==> src/rtl/mem_pkg.sv <==
// Shared definitions for the wait-state memory responder: op3 codes, FSM states
// and access-size decode.
package mem_pkg;

    localparam logic [5:0] OP_LD    = 6'b000000;
    localparam logic [5:0] OP_FETCH = 6'b001000;
    localparam logic [5:0] OP_LDUB  = 6'b000001;
    localparam logic [5:0] OP_LDSB  = 6'b001001;
    localparam logic [5:0] OP_LDUH  = 6'b000010;
    localparam logic [5:0] OP_LDSH  = 6'b001010;
    localparam logic [5:0] OP_ST    = 6'b000100;
    localparam logic [5:0] OP_STB   = 6'b000101;
    localparam logic [5:0] OP_STH   = 6'b000110;

    typedef enum logic [1:0] {
        S_IDLE = 2'd0,
        S_BUSY = 2'd1,
        S_DONE = 2'd2
    } state_t;

    typedef enum logic [1:0] {
        SZ_BYTE = 2'd0,
        SZ_HALF = 2'd1,
        SZ_WORD = 2'd2
    } size_t;

    typedef struct packed {
        logic  valid;
        logic  is_store;
        logic  sign_ext;
        size_t size;
    } op_info_t;

    function automatic op_info_t decode_op(input logic [5:0] op);
        op_info_t info;
        info.valid    = 1'b1;
        info.is_store = 1'b0;
        info.sign_ext = 1'b0;
        info.size     = SZ_WORD;
        case (op)
            OP_LD, OP_FETCH: info.size = SZ_WORD;
            OP_LDUB: info.size = SZ_BYTE;
            OP_LDSB: begin
                info.size     = SZ_BYTE;
                info.sign_ext = 1'b1;
            end
            OP_LDUH: info.size = SZ_HALF;
            OP_LDSH: begin
                info.size     = SZ_HALF;
                info.sign_ext = 1'b1;
            end
            OP_ST: info.is_store = 1'b1;
            OP_STB: begin
                info.is_store = 1'b1;
                info.size     = SZ_BYTE;
            end
            OP_STH: begin
                info.is_store = 1'b1;
                info.size     = SZ_HALF;
            end
            default: info.valid = 1'b0;
        endcase
        return info;
    endfunction

endpackage

==> src/rtl/mem_lane_ext.sv <==
// Combinational lane logic: alignment check, big-endian lane select with
// sign/zero extension for loads, and byte-enable/replicated data for stores.
module mem_lane_ext
    import mem_pkg::*;
(
    input  logic [5:0]  opcode,
    input  logic [1:0]  addr_lo,
    input  logic [31:0] rd_word,
    input  logic [31:0] wr_data,
    output logic [31:0] load_data,
    output logic [31:0] wr_word,
    output logic [3:0]  byte_en,
    output logic        is_load,
    output logic        misalign,
    output logic        bad_op
);

    op_info_t   info;
    logic [7:0] offset_byte [4];
    logic [7:0] sel_byte;
    logic [15:0] sel_half;

    assign info = decode_op(opcode);

    // offset_byte[o] is the byte at address offset o (offset 0 is the MSB lane)
    generate
        for (genvar gi = 0; gi < 4; gi++) begin : g_lane
            assign offset_byte[gi] = rd_word[31-8*gi -: 8];
        end
    endgenerate

    assign sel_byte = offset_byte[addr_lo];
    assign sel_half = addr_lo[1] ? rd_word[15:0] : rd_word[31:16];

    always_comb begin
        load_data = rd_word;
        wr_word   = wr_data;
        byte_en   = 4'b1111;
        misalign  = 1'b0;
        case (info.size)
            SZ_BYTE: begin
                load_data = {{24{info.sign_ext & sel_byte[7]}}, sel_byte};
                wr_word   = {4{wr_data[7:0]}};
                byte_en   = 4'b1000 >> addr_lo;
            end
            SZ_HALF: begin
                load_data = {{16{info.sign_ext & sel_half[15]}}, sel_half};
                wr_word   = {2{wr_data[15:0]}};
                byte_en   = addr_lo[1] ? 4'b0011 : 4'b1100;
                misalign  = addr_lo[0];
            end
            default: misalign = |addr_lo;
        endcase
        if (!info.valid) begin
            misalign = 1'b0;
        end
        if (!info.valid || !info.is_store || misalign) begin
            byte_en = 4'b0000;
        end
    end

    assign is_load = info.valid & ~info.is_store;
    assign bad_op  = ~info.valid;

endmodule

==> src/rtl/mem_responder_ws.sv <==
// Memory responder with programmable wait states: accepts an MFA request,
// counts down WAIT_STATES, performs a big-endian access, then holds MFC until MFA drops.
module mem_responder_ws
    import mem_pkg::*;
#(
    parameter int ADDR_W      = 9,
    parameter int WAIT_STATES = 2
) (
    input  logic              Clk,
    input  logic              Reset,
    input  logic              MFA,
    input  logic [5:0]        Opcode,
    input  logic [ADDR_W-1:0] Address,
    input  logic [31:0]       DataIn,
    output logic [31:0]       DataOut,
    output logic              MFC,
    output logic              MisAlign,
    output logic              BadOp
);

    localparam int         WORDS     = 2 ** (ADDR_W - 2);
    localparam logic [3:0] WAIT_LOAD = 4'(WAIT_STATES);

    state_t              state_reg, state_next;
    logic [3:0]          cnt_reg, cnt_next;
    logic [5:0]          op_reg, op_next;
    logic [ADDR_W-1:0]   addr_reg, addr_next;
    logic [31:0]         wdata_reg, wdata_next;
    logic [31:0]         data_out_reg, data_out_next;
    logic                mfc_reg, mfc_next;
    logic                misalign_reg, misalign_next;
    logic                bad_op_reg, bad_op_next;
    logic [31:0]         rd_word_reg;

    logic [31:0] mem [WORDS];

    logic        access;
    logic        rd_en;
    logic        mem_we;
    logic [31:0] load_data;
    logic [31:0] wr_word;
    logic [3:0]  byte_en;
    logic        is_load;
    logic        misalign;
    logic        bad_op;

    mem_lane_ext u_lane_ext (
        .opcode    (op_reg),
        .addr_lo   (addr_reg[1:0]),
        .rd_word   (rd_word_reg),
        .wr_data   (wdata_reg),
        .load_data (load_data),
        .wr_word   (wr_word),
        .byte_en   (byte_en),
        .is_load   (is_load),
        .misalign  (misalign),
        .bad_op    (bad_op)
    );

    always_comb begin
        state_next    = state_reg;
        cnt_next      = cnt_reg;
        op_next       = op_reg;
        addr_next     = addr_reg;
        wdata_next    = wdata_reg;
        data_out_next = data_out_reg;
        mfc_next      = mfc_reg;
        misalign_next = misalign_reg;
        bad_op_next   = bad_op_reg;
        access        = 1'b0;
        case (state_reg)
            S_IDLE: begin
                if (MFA) begin
                    op_next    = Opcode;
                    addr_next  = Address;
                    wdata_next = DataIn;
                    cnt_next   = WAIT_LOAD;
                    state_next = S_BUSY;
                end
            end
            S_BUSY: begin
                if (cnt_reg == 4'd0) begin
                    access        = 1'b1;
                    mfc_next      = 1'b1;
                    misalign_next = misalign;
                    bad_op_next   = bad_op;
                    if (is_load && !misalign) begin
                        data_out_next = load_data;
                    end
                    state_next = S_DONE;
                end else begin
                    cnt_next = cnt_reg - 4'd1;
                end
            end
            S_DONE: begin
                if (!MFA) begin
                    mfc_next      = 1'b0;
                    misalign_next = 1'b0;
                    bad_op_next   = 1'b0;
                    state_next    = S_IDLE;
                end
            end
            default: state_next = S_IDLE;
        endcase
    end

    always_ff @(posedge Clk) begin
        if (Reset) begin
            state_reg    <= S_IDLE;
            cnt_reg      <= 4'd0;
            op_reg       <= 6'd0;
            addr_reg     <= '0;
            wdata_reg    <= 32'd0;
            data_out_reg <= 32'd0;
            mfc_reg      <= 1'b0;
            misalign_reg <= 1'b0;
            bad_op_reg   <= 1'b0;
        end else begin
            state_reg    <= state_next;
            cnt_reg      <= cnt_next;
            op_reg       <= op_next;
            addr_reg     <= addr_next;
            wdata_reg    <= wdata_next;
            data_out_reg <= data_out_next;
            mfc_reg      <= mfc_next;
            misalign_reg <= misalign_next;
            bad_op_reg   <= bad_op_next;
        end
    end

    // The word is fetched on the acceptance edge so it is ready even with zero wait states
    assign rd_en  = (state_reg == S_IDLE) && MFA;
    assign mem_we = access && !Reset;

    always_ff @(posedge Clk) begin
        if (mem_we) begin
            for (int i = 0; i < 4; i++) begin
                if (byte_en[i]) begin
                    mem[addr_reg[ADDR_W-1:2]][i*8 +: 8] <= wr_word[i*8 +: 8];
                end
            end
        end
        if (rd_en) begin
            rd_word_reg <= mem[Address[ADDR_W-1:2]];
        end
    end

    assign DataOut  = data_out_reg;
    assign MFC      = mfc_reg;
    assign MisAlign = misalign_reg;
    assign BadOp    = bad_op_reg;

endmodule

==> config.mk <==
export PLATFORM = ihp-sg13g2
export DESIGN_NAME = mem_responder_ws
export DESIGN_NICKNAME = d
export VERILOG_FILES = /design/src/rtl/mem_pkg.sv /design/src/rtl/mem_lane_ext.sv /design/src/rtl/mem_responder_ws.sv
export SDC_FILE = /design/constraint.sdc
export NUM_CORES = 2
export LEC_CHECK = 0
export ABC_CLOCK_PERIOD_IN_PS = 1500
export BUFFER_PORTS_ARGS = -buffer_cell sg13g2_buf_1
export CORE_AREA = 24 24 979 982
export CTS_CLUSTER_SIZE = 7
export DETAILED_ROUTE_END_ITERATION = 7
export DIE_AREA = 0 0 1003 1006
export MAX_ROUTING_LAYER = Metal4
export REMOVE_ABC_BUFFERS = 1
export SLEW_MARGIN = 20
export SYNTH_ARGS = -nofsm -noshare
export SYNTH_HDL_FRONTEND = slang
export SYNTH_HIERARCHICAL = 1
export SYNTH_SLANG_ARGS = --single-unit
==> constraint.sdc <==
create_clock -name Clk -period 1.5 [get_ports Clk]
set_input_delay 0.225 -clock Clk [delete_from_list [all_inputs] [get_ports Clk]]
set_output_delay 0.225 -clock Clk [all_outputs]
set_load 0.02 [all_outputs]
### Word-level counts from Yosys, hierarchy flattened

Memory sizes are Yosys's and may differ from the RTL's. A register that Yosys moved wholly into a read port is not among the register bits.
Index checks and enable logic that the tools add are counted.

| storage, ports and cells | value |
|---|---|
| bits in registers | 88 |
| latch bits | 0 |
| bits in writable memories | 4096 |
| bits in read-only memories | 0 |
| input port bits | 50 |
| output and inout port bits | 35 |
| word-level logic and storage cells | 103 |
| memories kept | 1 |

Memories:

| name | words | width | rd ports | clocked after memory_dff | wr ports | RTL line | text |
|---|---|---|---|---|---|---|---|
| mem | 128 | 32 | 1 | 1 | 1 | mem_responder_ws.sv:35 | `logic [31:0] mem [WORDS];` |

| operators by class | value |
|---|---|
| $add $sub $neg | 1 |
| multiply operators | 0 |
| div/mod/pow operators | 0 |
| $lt $le $gt $ge | 1 |
| equal/unequal tests | 15 |
| shift-type cells | 1 |
| multiplexer cells | 43 |
| bitwise gates (word level) | 6 |
| reduce and logical (&&, ||, !) cells | 26 |

Operators by type and width:

| kind | number |
|---|---|
| 32-bit one-hot mux with 2 select lines | 2 |
| 1-bit two-way mux | 22 |
| 6-bit by 3-bit equality test with 1-bit output, second input constant | 3 |
| 6-bit by 4-bit equality test with 1-bit output, second input constant | 3 |
| 8-bit binary-select mux with 2-bit select | 1 |
| 16-bit two-way mux | 1 |
| 4-bit two-way mux | 4 |
| 8-bit two-way mux | 2 |
| 4-bit one-hot mux with 2 select lines | 2 |
| 3-bit AND reduction | 4 |
| 3-bit OR reduction | 3 |
| 9-bit OR reduction | 1 |
| 2-bit != test, second input constant | 4 |
| 1-bit one-hot mux with 2 select lines | 4 |
| 6-bit by 1-bit equality test with 1-bit output, second input constant | 1 |
| 6-bit by 2-bit equality test with 1-bit output, second input constant | 1 |
| 6-bit logical NOT | 1 |
| 2-bit two-way mux | 3 |
| 2-bit one-hot mux with 3 select lines | 1 |
| 2-bit by 1-bit equality test with 1-bit output, second input constant | 2 |
| 1-bit logical NOT | 4 |
| 2-bit logical NOT | 2 |
| 4-bit logical NOT | 1 |
| 2-bit one-hot mux with 2 select lines | 1 |
| 12 further kinds | 20 |

### Logic depth before layout (Yosys ltp)

| depth | value |
|---|---|
| depth after elaboration | 11 |
| gate-level depth with buffers | 13 |
| mapped depth without buffers | 7 |

### By module

The synthesis kept the hierarchy.

Modules (own cells, without submodules):

| module | times used | cells an instance | area each (um^2) | seq. area each (um^2) |
|---|---|---|---|---|
| mem_responder_ws | 1 | 12840 | 361220.4 | 206536.8 |
| mem_lane_ext | 1 | 255 | 2661.6 | 0.0 |

### Worst setup path before layout

No wires, ideal clock.

| timing path | value |
|---|---|
| path kind | input-to-reg |
| start | input port Address[4] |
| end | register rd_word_reg[5] (read register of mem) |
| setup time | 132 ps |
| arrival | 1507 ps |
| data required time | 1368 ps |
| slack | -139 ps |
| cell stages on the path | 10 |
| path buffers | 5 |
| cell sequence | buf_2 > buf_8 > buf_8 > buf_4 > buf_2 > mux4_1 > mux4_1 > and2_1 > o21ai_1 > nand4_1 |

RTL lines:

| what | RTL line | text |
|---|---|---|
| from (decl) | mem_responder_ws.sv:13 | `input logic [ADDR_W-1:0] Address,` |
| to (decl) | mem_responder_ws.sv:33 | `logic [31:0] rd_word_reg;` |

### Final worst setup path

| timing path | value |
|---|---|
| start | register op_reg[4] |
| end | memory mem[91][13] |

| on the way | value |
|---|---|
| elaborated cells on any way between the ends | 30 |
| those cells by class | 9 x eq/ne; 11 x mux; 10 x reduce/logical |

RTL lines:

| what | RTL line | text |
|---|---|---|
| from (decl) | mem_responder_ws.sv:26 | `logic [5:0] op_reg, op_next;` |
| from (signal assigned) | mem_responder_ws.sv:121 | `op_reg <= op_next;` |
| 6-bit by 1-bit equality test with 1-bit output, or another cell as far along | mem_pkg.sv:40 | `case (op)` |
| 3-bit OR reduction (no line) | -- |  |
| 2-bit one-hot mux with 2 select lines (*) | mem_pkg.sv:40 |  |
| 2-bit by 1-bit equality test with 1-bit output / 2-bit logical NOT (equally long branches) | mem_lane_ext.sv:40 | `case (info.size)` |
| 32-bit one-hot mux with 2 select lines (*) | mem_lane_ext.sv:40 |  |
| via wr_word[13] | mem_responder_ws.sv:41 | `logic [31:0] wr_word;` |
| to (decl) | mem_responder_ws.sv:35 |  |

Mark *: on every way through the listed nets, which the timed path passes. The rest lies on a longest branch.

==> results by group <==
Setup path
  • Critical path launch point type: flip-flop
  • Worst Setup Path Type: reg2reg
  • WP buf/inv: 8
  • Worst EP required: 1960 ps
  • Endpoint class of the critical path: flip-flop
  • Critical-path top delay cell: sg13g2_or2_2
  • Arrival time worst endpoint: 2310 ps
  • Worst setup slack for register-to-register paths: -350 ps
  • Largest fanout of any net on the critical path: 8
  • Crit-path cells: buf_2, or2_2, nor2_2, buf_2, nand2_2, buf_8, buf_8, mux2_1, buf_8, buf_8, buf_8, buf_2, mux2_1
  • Cell family contributing the most delay on the critical path: buffers and inverters
  • Cell mode on critical path: sg13g2_buf_8
  • Delay of the slowest cell on the worst path: 230 ps

Global route
  • Total global routing track utilization: 0.1519
  • Global-route wire length before repair: 1237 mm
  • Remaining Overflow, GRT: 0
  • Vias in the first global route: 134,300
  • Maximum number of pins on one net before global-route repair: 17
  • Number of antenna violations at the first check in global routing: 19

Placed design
  • Cell area after placement: 422,500 um^2
  • Final weighted congestion in routability-driven placement: 0.6331
  • Number of placed cells counting well taps: 18,820
  • Placement Setup Slack: -1047 ps
  • HPWL Detailed: 684.7 mm
  • IO Port Bufs: 84

STA
  • Post-layout min period: 1849 ps
  • Post-route clock skew: 37.10 ps
  • Max-fanout violation count: 5
  • Unrepaired setup endpoints after global routing: yes
  • Slew Viols, Final: 0
  • Count of endpoints failing hold in the final timing report: 0
  • Transition time at the pin with the least slew margin: 561.0 ps
  • Fin Setup TNS: -736,850 ps
  • Worst slew margin relative to its limit: 0.7763
  • Worst-case hold slack: 230.0 ps
  • Maximum operating frequency: 540.9 MHz
  • Setup-failing EPs final: 4,176
  • Crit share post-route: 1.233
  • Worst setup slack after layout: -348.9 ps

Yosys
  • Synthesized instance count: 13,100
  • Part of the Yosys area used for sequential elements: 0.5676
  • Total number of yosys warnings: 4
  • Per-instance average area after synthesis: 27.79 um^2
  • Yosys reg bits: 4,216
  • Top cells by area in the synthesized netlist: sg13g2_dfrbpq_1 57%, sg13g2_mux2_1 21%, sg13g2_mux4_1 12%, sg13g2_buf_4 2.7%, sg13g2_buf_1 1.2%
  • Leading area contributor after synthesis: sg13g2_dfrbpq_1
  • Top-area cell type share of the netlist area: 0.5676
  • Post-synthesis instance area: 363,900 um^2
  • Unique cell type count in the Yosys netlist: 40

Detailed routing
  • Final WL: 892.3 mm
  • Length of routed Metal3 wiring: 417.3 mm
  • DRT Metal2 WL: 452.4 mm
  • Count of nets left with antenna violations after detail routing: 0
  • Violation count after the first detailed-routing iteration: 7,262
  • Via Count: 124,900
  • Post-route DRC violation count: 0
  • First-pass iteration count of the detailed router: 5
  • Via density per instance: 6.245
  • Metal4 wire length: 22.58 mm
  • Average wire per standard cell: 44.62 um

Floorplanning
  • X dimension of the die: 1.003 mm
  • Starting Density: 0.4001
  • Core area: 909,400 um^2
  • Die boundary height: 1.006 mm
  • Floorplan row count: 252
  • Die Outline Area: 1,009,000 um^2
  • Top-level port count: 85
  • Tap Cells: 0

Pwr
  • Maximum vdd ir drop: 26,610 uV
  • Pwr Total: 288.7 mW
  • Cell area power density: 613.5 nW/um^2
  • Static power due to leakage: 31,690 nW

Outcome
  • Violated checks: max-fanout violations, negative setup slack
  • Run status: finished, violations left

Layout
  • Layout cell share with drive strength beyond 1: 0.1750
  • Net count reported at finish: 20,000
  • Synth-to-Final Area Change: 29.33%
  • Number of flip-flops under the largest register name: 4,096
  • Finished Cell Area: 470,600 um^2
  • Final Core Density: 0.5175
  • Final std cells w/o fill: 20,000

CTS
  • Clock tree from TritonCTS: done
  • Number of clock sinks: 4,216
  • Post-CTS clock slew at the launch and capture registers of the worst setup and hold paths: 30 ps
  • Longest Clk Path Bufs: 5
  • Clock root cell: sg13g2_buf_16
  • Insertion delay of the later-clocked pin in the worst-skew pair: 590 ps
  • Clock buffer count from CTS: 800
  • H-tree depth: 7

Run
  • Number of maximum-capacitance constraint violations: 0

Min path
  • Type of the worst min-delay path: in2reg
## synthesized netlist by cell type, drive strengths merged
master and number:
mux4 1170, mux2 4215, inv 15, and4 2, nand2b 117, nor2 183
nor4 8, tiehi 1, a22oi 84, a221oi 48, nand3b 4, nor3 24
nor2b 20, buf 1584, and3 2, o21ai 186, nand2 672, xnor2 1
a21oi 158, nand3 263, or3 6, nand4 24, dfrbpq 4216, or4 1
a21o 20, and2 58, or2 13
## layer usage
metal	global-route usage	part of all wire	vias up
Metal3	0.1899	0.47	2271
Metal4	0.0008827	0.025	0
Metal2	0.2563	0.51	60430
Metal5	-	0	-
Metal1	-	-	62180
## cell type report
class                      count  area (um^2)
fill                       45670       438800
sequential                  4216       206600
multi-input combinational   7279       138600
timing repair buffer        3421        56730
clock buffer                 837        37970
tie                         4216        30600
inverter                      15        87.09
antenna                       12        65.32
clock inverter                 2        16.33
## final timing paths
check | depth (start not counted) | to | start
max reg2reg | 13 | mem[91][13] | op_reg[4]
max | 13 | mem[91][13] | op_reg[4]
min reg2reg | 2 | DataOut[4] | DataOut[4]
min | 6 | addr_reg[7] | Address[7]
## worst register-to-register path: stages (launching register included)
cell,delay [ps]
sg13g2_dfrbpq_2,180
sg13g2_buf_2,80
sg13g2_or2_2,230
sg13g2_nor2_2,120
sg13g2_buf_2,110
sg13g2_nand2_2,70
sg13g2_buf_8,110
sg13g2_buf_8,90
sg13g2_mux2_1,150
sg13g2_buf_8,120
sg13g2_buf_8,110
sg13g2_buf_8,80
sg13g2_buf_2,140
sg13g2_mux2_1,140
## repair_timing
action,4_1_cts,5_1_grt
setup endpoints to repair,4194,4184
cloned,0,0
setup buffers,125,156
resized for setup,266,325
hold buffers,65,0
hold endpoints to repair,44,0
pin swaps,46,22
## layout by cell type, fill, tap and decap left out, types with 166 or more instances in the layout
cell / n
sg13g2_tiehi: 4216
sg13g2_dfrbpq_1: 4208
sg13g2_mux2_1: 4208
sg13g2_mux4_1: 1170
sg13g2_buf_16: 1101
sg13g2_buf_1: 1061
sg13g2_buf_8: 1016
sg13g2_buf_4: 519
sg13g2_buf_2: 496
sg13g2_nand2_1: 369
sg13g2_nand2_2: 303
sg13g2_nand3_1: 263
sg13g2_o21ai_1: 186
sg13g2_nor2_1: 166
## cell families after synthesis
family / after synthesis / synth area share
compound gates: 496 / 0.01371
simple gates: 1397 / 0.03358
buf+inv: 1599 / 0.05238
mux: 5385 / 0.3327
other cells: 1 / 0.00001994
xor+xnor: 1 / 0.00003989
flops: 4216 / 0.5676
## report_power, final
part / total (mW) / switching, mW / internal [mW]
logic: 16.4 / 8.30 / 8.12
clock network: 119 / 38.0 / 81.1
registers: 153 / 0.351 / 153
total: 289 / 46.7 / 242
Power figures use the tool's default switching activity.
